## config.mk

```make
export PLATFORM = asap7
export DESIGN_NAME = hamming_encode_stage
export DESIGN_NICKNAME = d
export VERILOG_FILES = /design/src/rtl/hamming_pkg.sv /design/src/rtl/hamming74_encode.sv /design/src/rtl/hamming_encode_stage.sv
export SDC_FILE = /design/constraint.sdc
export NUM_CORES = 1
export LEC_CHECK = 0
export BUFFER_PORTS_ARGS = -buffer_cell BUFx2_ASAP7_75t_R
export CAP_MARGIN = 20
export CORE_AREA = 1 1 10.9 9.2
export CORNER = TC
export DETAILED_ROUTE_END_ITERATION = 8
export DIE_AREA = 0 0 11.9 10.2
export HOLD_SLACK_MARGIN = 8.0
export RECOVER_POWER = 100
export SLEW_MARGIN = 20
export SYNTH_ARGS = -nofsm -noshare
export SYNTH_HDL_FRONTEND = slang
export SYNTH_SLANG_ARGS = --single-unit
```

## constraint.sdc

```tcl
# times in ps, capacitances in fF
create_clock -name clock -period 230 [get_ports clock]
set_input_delay 69 -clock clock [delete_from_list [all_inputs] [get_ports clock]]
set_output_delay 69 -clock clock [all_outputs]
set_load 2 [all_outputs]
```

## src/rtl/hamming_pkg.sv

```systemverilog
// Shared definitions for the Hamming(7,4) encode stage: FSM states, code
// geometry and the codeword position of every parity and data bit.
package hamming_pkg;

  localparam int DATA_BITS    = 4;
  localparam int HAMMING_BITS = 7;

  // Hamming positions are 1-based; codeword bit (k-1) holds position k.
  localparam int POS_P1 = 1;
  localparam int POS_P2 = 2;
  localparam int POS_D1 = 3;
  localparam int POS_P4 = 4;
  localparam int POS_D2 = 5;
  localparam int POS_D3 = 6;
  localparam int POS_D4 = 7;

  typedef enum logic [2:0] {
    GET_REQ = 3'd0,
    GET_REL = 3'd1,
    ENCODE  = 3'd2,
    PUT_REQ = 3'd3,
    PUT_REL = 3'd4
  } state_e;

  // One-hot flip mask for a Hamming position; position 0 selects nothing.
  function automatic logic [HAMMING_BITS-1:0] pos_mask(input logic [2:0] pos);
    logic [HAMMING_BITS-1:0] mask;
    mask = '0;
    for (int k = 0; k < HAMMING_BITS; k++) begin
      mask[k] = (pos == 3'(k + 1));
    end
    return mask;
  endfunction

endpackage

```

## src/rtl/hamming74_encode.sv

```systemverilog
// Combinational Hamming(7,4) encoder: 4 data bits to a 7-bit codeword,
// position k of the code in bit k-1.
module hamming74_encode
  import hamming_pkg::*;
(
  input  logic [DATA_BITS-1:0]    data_i,
  output logic [HAMMING_BITS-1:0] code_o
);

  logic d1, d2, d3, d4;

  always_comb begin
    d1 = data_i[0];
    d2 = data_i[1];
    d3 = data_i[2];
    d4 = data_i[3];

    code_o             = '0;
    code_o[POS_P1 - 1] = d1 ^ d2 ^ d4;
    code_o[POS_P2 - 1] = d1 ^ d3 ^ d4;
    code_o[POS_D1 - 1] = d1;
    code_o[POS_P4 - 1] = d2 ^ d3 ^ d4;
    code_o[POS_D2 - 1] = d2;
    code_o[POS_D3 - 1] = d3;
    code_o[POS_D4 - 1] = d4;
  end

endmodule

```

## src/rtl/hamming_encode_stage.sv

```systemverilog
// FIFO-to-FIFO stage: pulls 4-bit words over a four-phase get handshake,
// Hamming-encodes them (optionally SEC-DED) and pushes them four-phase.
module hamming_encode_stage
  import hamming_pkg::*;
#(
  parameter  int EXTENDED   = 0,
  parameter  int COUNT_BITS = 16,
  localparam int CODE_BITS  = HAMMING_BITS + EXTENDED
) (
  input  logic                  clock,
  input  logic                  clear_n,
  output logic                  get_req,
  input  logic                  get_ack,
  input  logic [DATA_BITS-1:0]  get_value,
  output logic                  put_req,
  input  logic                  put_ack,
  output logic [CODE_BITS-1:0]  put_value,
  input  logic                  inject_en,
  input  logic [2:0]            inject_pos,
  output logic [COUNT_BITS-1:0] words_encoded,
  output logic                  busy
);

  state_e                  state_q, state_d;
  logic                    get_req_q, get_req_d;
  logic                    put_req_q, put_req_d;
  logic                    busy_q, busy_d;
  logic [DATA_BITS-1:0]    data_q, data_d;
  logic [CODE_BITS-1:0]    put_value_q, put_value_d;
  logic [COUNT_BITS-1:0]   count_q, count_d;

  logic [HAMMING_BITS-1:0] ham_code;
  logic [HAMMING_BITS-1:0] inject_mask;
  logic [CODE_BITS-1:0]    code_full;

  hamming74_encode u_enc (
    .data_i (data_q),
    .code_o (ham_code)
  );

  assign inject_mask = inject_en ? pos_mask(inject_pos) : '0;

  // Overall parity covers the clean code, so an injected flip reads as a
  // single-bit error downstream; bit 7 itself is never flipped.
  if (EXTENDED != 0) begin : g_ext
    assign code_full = {^ham_code, ham_code ^ inject_mask};
  end else begin : g_plain
    assign code_full = ham_code ^ inject_mask;
  end

  always_comb begin
    state_d     = state_q;
    get_req_d   = get_req_q;
    put_req_d   = put_req_q;
    busy_d      = busy_q;
    data_d      = data_q;
    put_value_d = put_value_q;
    count_d     = count_q;

    unique case (state_q)
      GET_REQ: begin
        // After reset the request is low; raise it once the ack is seen low.
        if (!get_req_q) begin
          if (!get_ack) get_req_d = 1'b1;
        end else if (get_ack) begin
          data_d    = get_value;
          get_req_d = 1'b0;
          busy_d    = 1'b1;
          state_d   = GET_REL;
        end
      end
      GET_REL: begin
        if (!get_ack) state_d = ENCODE;
      end
      ENCODE: begin
        put_value_d = code_full;
        put_req_d   = 1'b1;
        state_d     = PUT_REQ;
      end
      PUT_REQ: begin
        if (put_ack) begin
          put_req_d = 1'b0;
          count_d   = count_q + COUNT_BITS'(1);
          busy_d    = 1'b0;
          state_d   = PUT_REL;
        end
      end
      PUT_REL: begin
        if (!put_ack) begin
          get_req_d = 1'b1;
          state_d   = GET_REQ;
        end
      end
      default: state_d = GET_REQ;
    endcase
  end

  always_ff @(posedge clock) begin
    if (!clear_n) begin
      state_q     <= GET_REQ;
      get_req_q   <= 1'b0;
      put_req_q   <= 1'b0;
      busy_q      <= 1'b0;
      put_value_q <= '0;
      count_q     <= '0;
    end else begin
      state_q     <= state_d;
      get_req_q   <= get_req_d;
      put_req_q   <= put_req_d;
      busy_q      <= busy_d;
      put_value_q <= put_value_d;
      count_q     <= count_d;
    end
  end

  // The held data word needs no reset: it is only read after a fresh capture.
  always_ff @(posedge clock) begin
    data_q <= data_d;
  end

  assign get_req       = get_req_q;
  assign put_req       = put_req_q;
  assign put_value     = put_value_q;
  assign words_encoded = count_q;
  assign busy          = busy_q;

endmodule

```

; Yosys cells after proc, flatten, opt, wreduce, memory -nomap -nowiden
; Index checks and enable logic that the tools add are counted.
[word_totals]
register_bits = 33
in_bits = 12
out_inout_bits = 26
[op_classes]
addsub = 1
n_eq_ne = 16
n_mux = 15
bitwise_logic = 7
n_reduce_logical = 10
[op_table]
columns = op, count
row1 = 16-bit by 1-bit adder with 16-bit output (second input constant), 1
row2 = 3-bit equality test (second input constant), 5
row3 = 3-bit 2-to-1 mux, 5
row4 = 3-bit case mux with 5 select lines, 1
row5 = 3-bit by 2-bit equality test with 1-bit output (second input constant), 4
row6 = 2-bit != test (second input constant), 5
row7 = 7-bit 2-to-1 mux, 1
row8 = 7-bit XOR, 1
row9 = 3-bit by 1-bit equality test with 1-bit output (second input constant), 2
row10 = 1-bit case mux with 2 select lines, 3
row11 = 2-bit AND reduction, 3
row12 = 2-bit nonzero test, 3
row13 = 1-bit XOR, 6
row14 = 1-bit 2-to-1 mux, 5
row15 = 5-bit AND reduction, 1
row16 = 4-bit AND reduction, 1
row17 = 3-bit zero test, 1
row18 = 3-bit AND reduction, 1

; Logic depth before layout (Yosys ltp)
; Gate-level depths: netlist of the first run.
[depth]
depth_word = 3
depth_mapped = 6
depth_no_buf = 4

; Modules after synthesis
; A second synthesis of the first run with hierarchy kept.
[hier_totals]
cells_unflattened = 205
hier_area_um2 = 25.646
[by_module_without_submodules]
columns = mod, instances, cells_each, area_per_inst_um2
row1 = hamming_encode_stage, 1, 196, 24.480
row2 = hamming74_encode, 1, 9, 1.166

; Least setup slack after synthesis of the first run
; Ideal clock, no wire load.
[synth_timing]
path_kind = register to register
startpoint = reg count_q[9], in the netlist words_encoded[9]
endpoint = reg count_q[15], in the netlist words_encoded[15]
t_arrival_ps = 238.9
t_required_ps = 208.6
setup_slack_ps = -30.2
stages_incl_launch_ff = 5
period_less_slack_ps = 260.2
cell_sequence = DFFHQNx1 OR4x1 OR5x1 OR5x1 OAI21x1
[synth_via]
elab_chain_len = 1
[synth_rtl]
columns = item, line_no
row1 = from (decl), hamming_encode_stage.sv:30  ; logic [COUNT_BITS-1:0] count_q, count_d;
row2 = from (signal assigned), hamming_encode_stage.sv:112  ; count_q <= count_d;
row3 = 16-bit by 1-bit adder with 16-bit output, hamming_encode_stage.sv:83  ; count_d = count_q + COUNT_BITS'(1);
; No other way between the ends.
; A chain may end at the register's enable or synchronous reset.

; Worst setup path after layout of the first run
[layout_timing]
startpoint = reg count_q[0], in the netlist words_encoded[0]
endpoint = reg count_q[4], in the netlist words_encoded[4]
; Same word-level chain as after synthesis.

==> qor.json, run 1 <==
{
  "clockRootBuffer": "BUFx2_ASAP7_75t_R",
  "m4_wl_um": 37,
  "grt_start_max_net_pins": 18,
  "vias": 2179,
  "cp_slowest_cell": "DFFHQNx1_ASAP7_75t_R",
  "run_status": "finished with violations",
  "postRouteWirelength_um": 534,
  "switching_power_uw": 115,
  "timing.fmax_ghz": 4.19,
  "startpoint_type": "register",
  "pwr_density_cell_mw_per_mm2": 11700,
  "avgSynthCellArea_um2": 0.127,
  "worst_ir_drop_vdd_v": 0.00340,
  "syn2layout_area_growth_pct": 42.0,
  "cp.arrival_ps": 282,
  "clock-sinks": 33,
  "yosys_synthesis_warning_count": 1,
  "period_share_pct": 104,
  "grt.total_usage_pct": 5.53,
  "clock_skew_ps": 4.60,
  "post_dp_cell_area_um2": 33.9,
  "worst-setup-path-type": "register to register",
  "seqPwrFrac_pct": 43.7,
  "globalplace.congestion": 0.555,
  "drc_errors_left": 0,
  "timing.slew.headroom_pct": 74.3,
  "critical_path.endpoint_type": "register",
  "leakage_uw": 0.0443,
  "ant_nets": 0,
  "timing_worst_slew_pin_value_ps": 82.2,
  "holdBufCountCts": 0,
  "dp_hpwl_um": 408,
  "grt_first_pass_wirelength_um": 853,
  "vias_per_cell": 5.95,
  "clock_latency_on_the_worst_skew_pair_ps": 52,
  "timing.final.ws_setup_ps": -8.53,
  "ys_top_cells_by_area": "DFFHQNx1_ASAP7_75t_R 36%, XNOR2x2_ASAP7_75t_R 7.8%, INVx1_ASAP7_75t_R 6.6%, AND4x1_ASAP7_75t_R 6.5%, OA211x2_ASAP7_75t_R 3.9%",
  "mappedNetlistNets": 222,
  "syn-instance-count": 210,
  "final_design_area_no_fill_um2": 37.8,
  "setup-violations-final": 12,
  "timing.hold.worst.class": "input pin to register",
  "slew_viol_final": 0,
  "num_antenna_cells": 0,
  "globalRouteOverflowTotal": 0,
  "ys_ff_latch": 33,
  "clock_power_share_pct": 26.9,
  "path_delay_family": "simple AND/OR/NAND/NOR gates",
  "clock_tree.htree_level_count": 2,
  "power_frac_comb_pct": 29.3,
  "fp-row-count": 30,
  "critical_path.most_common_cell": "BUFx6f_ASAP7_75t_R",
  "die_height_um": 10.2,
  "netlist_area_um2": 26.7,
  "power.share.switching_pct": 25.8,
  "floorplan.initialDensity_pct": 33.5,
  "layout_commonest_cell": "BUFx3_ASAP7_75t_R",
  "drive_gt1_share_pct": 55.2,
  "route.layer.m2.wl_um": 229,
  "io-pin-count": 38,
  "sequential_element_share_of_the_synthesized_area_pct": 36.1,
  "yosys.cell_types.count": 25,
  "dp_slack_ps": -26.3,
  "wl_per_cell_um": 1.46,
  "synth_largest_type_area_fraction_pct": 36.1,
  "cts.reportedPaths.clkPinSlew_ps": 33,
  "cts_tree": "built",
  "m3_wirelength_um": 241,
  "critPathRequiredTime_ps": 273,
  "hold_vio_cnt_final": 0,
  "clock_tree.buffer_depth": 2,
  "synth_top_cell_by_area": "DFFHQNx1_ASAP7_75t_R",
  "cell_internal_pwr_uw": 330,
  "nets": 317,
  "layout.cells.most_common_list": "52 x BUFx3_ASAP7_75t_R, 33 x DFFHQNx1_ASAP7_75t_R, 33 x BUFx2_ASAP7_75t_R",
  "top_layer": "M5",
  "cell_by_cell_trace_of_the_critical_path": "OR4x1, OR5x1, BUFx6f, BUFx6f, XNOR2x2, AND2x2",
  "max-cap-violations": 0,
  "critical_path_peak_fanout": 8,
  "layout_min_cycle_time_ps": 239,
  "firstDrtPassIters": 4,
  "io_buffer_count": 37,
  "violated_checks": "setup timing",
  "detailedRoute.firstIterationViolations": 36,
  "placeableCoreArea_um2": 79.6,
  "floorplan.die.width_um": 11.9,
  "unrepaired_setup_endpoints_after_global_routing": "yes",
  "die_area_um2": 121,
  "first_global_vias": 2049,
  "critical_path.max_stage_delay_ps": 58,
  "cts_made_buffers": 5,
  "critical_path_buf_inv_count": 2
}
## area by class of cell
type,count,area [µm²]
clock buffers,8,0.846
flip-flops and latches,33,9.62
multi-input cells,128,14.5
repair buffers,97,9.14
well taps,60,1.75
inverters,40,2.00
fillers,431,41.8
## path summary, 6_finish.rpt
check / from / endpoint / slack (ps) / cells after the start
worst max-delay path: words_encoded[0] / words_encoded[4] / -9 / 6
worst max register to register: words_encoded[0] / words_encoded[4] / -9 / 6
worst min register to register: put_req / put_req / 69 / 2
worst min-delay path: get_value[1] / data_q[1] / 33 / 2
## power by group through the flow
stage | combinational [µW] | clock (µW) | sequential (µW)
after floorplan | 106 | 0 | 202
after global placement | 130 | 0 | 202
after detailed placement | 130 | 0 | 202
after CTS | 131 | 123 | 194
after global routing | 135 | 127 | 195
final | 130 | 120 | 194
## cell families after synthesis
logic type	Yosys count	synth area share (%)
DFF	33	36.1
AOI/OAI and AO/OA	32	14.4
buffers and inverters	49	10.0
and+or+nand+nor	80	29.8
xor gates and xnor gates	16	9.63
## layer usage
layer,GRT usage (%),vias up
M1,-,911
M2,12.5,1134
M3,10.2,106
M4,1.95,28
M5,2.49,0
M6,0,0
M7,0,-
## sequential cells by signal, summed over array words and instances (netlist names)
| signal | flops |
|---|---|
| busy | 1 |
| put_req | 1 |
| state_q | 3 |
| get_req | 1 |
| put_value | 7 |
| data_q | 4 |
| words_encoded | 16 |
## per-stage QoR
| stage | setup TNS (ps) | std cells | hold WS (ps) | utilization (%) | total power, µW |
|---|---|---|---|---|---|
| 6_report | -55.3 | 366 | 33.2 | 47.5 | 445 |
| 5_1_grt | -184 | 366 | 27.3 | 47.5 | 457 |
| 4_1_cts | -73.4 | 362 | 31.2 | 46.7 | 448 |
| 3_5_place_dp | -211 | 335 | 70.2 | 42.6 | 333 |
| 3_3_place_gp | -187 | 335 | 70.2 | 42.6 | 332 |
| 2_1_floorplan | -174 | 210 | 67.9 | - | 308 |
## timing repair
action | CTS | global route
endpoints found under the setup margin | 23 | 27
pin swaps | 13 | 6
gates resized for setup | 32 | 9
setup buffers | 19 | 4
## cells in the mapped netlist
library cell and number:
NOR2x1_ASAP7_75t_R 6, AND3x1_ASAP7_75t_R 8, XOR2x2_ASAP7_75t_R 3, OR2x4_ASAP7_75t_R 1, OR4x1_ASAP7_75t_R 6, DFFHQNx1_ASAP7_75t_R 33
BUFx2_ASAP7_75t_R 7, OA31x2_ASAP7_75t_R 4, OR3x1_ASAP7_75t_R 11, NOR3x1_ASAP7_75t_R 4, BUFx6f_ASAP7_75t_R 1, NAND2x1_ASAP7_75t_R 5
OA211x2_ASAP7_75t_R 9, OA21x2_ASAP7_75t_R 6, OR5x1_ASAP7_75t_R 5, BUFx12f_ASAP7_75t_R 1, AND3x2_ASAP7_75t_R 4, XNOR2x2_ASAP7_75t_R 13
OAI21x1_ASAP7_75t_R 6, AO21x1_ASAP7_75t_R 7, AND4x1_ASAP7_75t_R 17, AND5x1_ASAP7_75t_R 3, AND2x2_ASAP7_75t_R 8, INVx1_ASAP7_75t_R 40
OR2x2_ASAP7_75t_R 2
Note: power is estimated with default switching activity, not from simulation.
==> inputs of run 2 (changes only) <==
Settings changed: RECOVER_POWER 100 to 25.
==> run 2 against run 1 <==
Effect of this change: routed wire length unchanged; power about the same; critical path depth unchanged; critical endpoint unchanged; the flow still finishes with violations (setup timing); highest routed layer unchanged; sequential power about the same; flip-flop and latch count unchanged; die area unchanged.
==> qor.json, run 2 (same netlist as run 1, synthesis figures left out) <==
{
  "grt_start_max_net_pins": 18,
  "postRouteWirelength_um": 534,
  "startpoint_type": "register",
  "clock_tree.buffer_depth": 2,
  "dp_slack_ps": -26.3,
  "path_delay_family": "simple AND/OR/NAND/NOR gates",
  "timing_worst_slew_pin_value_ps": 82.2,
  "drive_gt1_share_pct": 55.2,
  "die_height_um": 10.2,
  "cp_slowest_cell": "DFFHQNx1_ASAP7_75t_R",
  "placeableCoreArea_um2": 79.6,
  "cp.arrival_ps": 282,
  "clock_latency_on_the_worst_skew_pair_ps": 52,
  "wl_per_cell_um": 1.46,
  "ant_nets": 0,
  "start_point_of_the_critical_path": "words_encoded[0]",
  "clock_skew_ps": 4.59,
  "clockRootBuffer": "BUFx2_ASAP7_75t_R",
  "firstDrtPassIters": 4,
  "nets": 317,
  "min_path_cells": 2,
  "period_share_pct": 104,
  "io_buffer_count": 37,
  "layout_commonest_cell": "BUFx3_ASAP7_75t_R",
  "critical_path_buf_inv_count": 2,
  "layout.cells.most_common_list": "54 x BUFx3_ASAP7_75t_R, 33 x DFFHQNx1_ASAP7_75t_R, 31 x BUFx2_ASAP7_75t_R",
  "final.setup.tns_ps": -55.5,
  "critPathRequiredTime_ps": 273,
  "unrepaired_setup_endpoints_after_global_routing": "yes",
  "leakage_uw": 0.0444,
  "io-pin-count": 38,
  "m3_wirelength_um": 241,
  "globalplace.congestion": 0.555,
  "fill_cells": 432,
  "floorplan.die.width_um": 11.9,
  "setup-violations-final": 12,
  "number_of_cells_traversed_by_the_worst_register_to_register_path": 6,
  "detailedRoute.firstIterationViolations": 36,
  "placed_cells": 335,
  "worst-r2r-setup-slack_ps": -9,
  "drc_errors_left": 0,
  "pwr_density_cell_mw_per_mm2": 11700,
  "final_design_area_no_fill_um2": 37.9,
  "hold_path.startpoint": "get_value[1]",
  "grt.total_usage_pct": 5.53,
  "globalRouteOverflowTotal": 0,
  "cts_tree": "built",
  "worst_hold_slack_ps": 33.2,
  "cell_internal_pwr_uw": 330,
  "syn2layout_area_growth_pct": 42.1,
  "clock-sinks": 33,
  "timing.final.ws_setup_ps": -8.53,
  "fp-row-count": 30,
  "route.layer.m2.wl_um": 229,
  "cts.reportedPaths.clkPinSlew_ps": 33,
  "critical_path_peak_fanout": 8,
  "floorplan.initialDensity_pct": 33.5,
  "first_global_vias": 2049,
  "timing.slew.headroom_pct": 74.3,
  "num_antenna_cells": 0,
  "slew_viol_final": 0,
  "hold_vio_cnt_final": 0,
  "timing.hold.worst.class": "input pin to register",
  "timing.fmax_ghz": 4.19,
  "cell_by_cell_trace_of_the_critical_path": "OR4x1, OR5x1, BUFx6f, BUFx6f, XNOR2x2, AND2x2",
  "worst_ir_drop_vdd_v": 0.00340,
  "clock_power_share_pct": 26.9,
  "vias_per_cell": 5.96,
  "power.share.switching_pct": 25.8,
  "seqPwrFrac_pct": 43.7,
  "layout_min_cycle_time_ps": 239,
  "max-cap-violations": 0,
  "vias": 2181,
  "r2r_end": "words_encoded[4]",
  "critical_path.endpoint_type": "register",
  "dp_hpwl_um": 408,
  "clock_tree.htree_level_count": 2,
  "post_dp_cell_area_um2": 33.9,
  "m4_wl_um": 37,
  "die_area_um2": 121,
  "instances_no_fill": 366,
  "switching_power_uw": 115,
  "reg2reg_from": "words_encoded[0]",
  "run_status": "finished with violations",
  "largest_register_ffs": 16,
  "power_frac_comb_pct": 29.3,
  "critical_path.max_stage_delay_ps": 58,
  "cts_made_buffers": 5,
  "worst-setup-path-type": "register to register",
  "grt_first_pass_wirelength_um": 853,
  "hold-path-endpoint": "data_q[1]",
  "violated_checks": "setup timing",
  "critical_path.most_common_cell": "BUFx6f_ASAP7_75t_R"
}
==> run 2: cell count changes in the layout (fill, tap and decap cells not counted) <==
cell | previous run | this run
BUFx2_ASAP7_75t_R | 33 | 31
BUFx3_ASAP7_75t_R | 52 | 54
==> run 2: stage by stage <==
stage	utilization [%]	power, µW
floorplan	-	308
global placement	42.6	332
detailed placement	42.6	333
CTS	46.7	448
global route	47.6	457
finish	47.6	445
==> run 2: repair_timing <==
item / CTS / global route
endpoints found under the setup margin: 23 / 27
resized for setup: 32 / 9
pin swaps: 13 / 6
hold buffers: 0 / 0
setup buffers: 19 / 4
==> run 2: layout make-up <==
class,count,area [µm²],area share [%]
clock buffer,8,0.846,2.23
multi-input combinational,128,14.5,38.3
sequential,33,9.62,25.4
timing repair buffer,97,9.17,24.2
inverter,40,2.00,5.27
tap,60,1.75,4.62
==> run 2: worst max-delay path by stage <==
stage,end,slack [ps],cells past startpoint
final,words_encoded[4],-9,6
after global routing,words_encoded[15],-12,5
after CTS,words_encoded[15],-10,5
after detailed placement,words_encoded[15],-26,6
after global placement,words_encoded[15],-25,6
after floorplan,words_encoded[15],-23,4
==> run 2: worst reg2reg max path, stage delays in order, from the launching register on <==
cell and delay (ps):
DFFHQNx1_ASAP7_75t_R 58, OR4x1_ASAP7_75t_R 40, OR5x1_ASAP7_75t_R 41, BUFx6f_ASAP7_75t_R 25, BUFx6f_ASAP7_75t_R 20, XNOR2x2_ASAP7_75t_R 28
AND2x2_ASAP7_75t_R 19
==> run 2: per-layer routing <==
layer	GRT usage [%]	part of all wire (%)	vias up
M7	0	0	-
M4	1.95	6.9	28
M1	-	-	911
M6	0	0	0
M2	12.5	43	1136
M5	2.49	4.9	0
M3	10.2	45	106
==> run 2: power groups by stage <==
stage	Combinational [µW]	Sequential, µW	Clock [µW]
finish	130	194	120
global route	135	195	127
CTS	131	194	123
detailed placement	130	202	0
global placement	130	202	0
floorplan	106	202	0
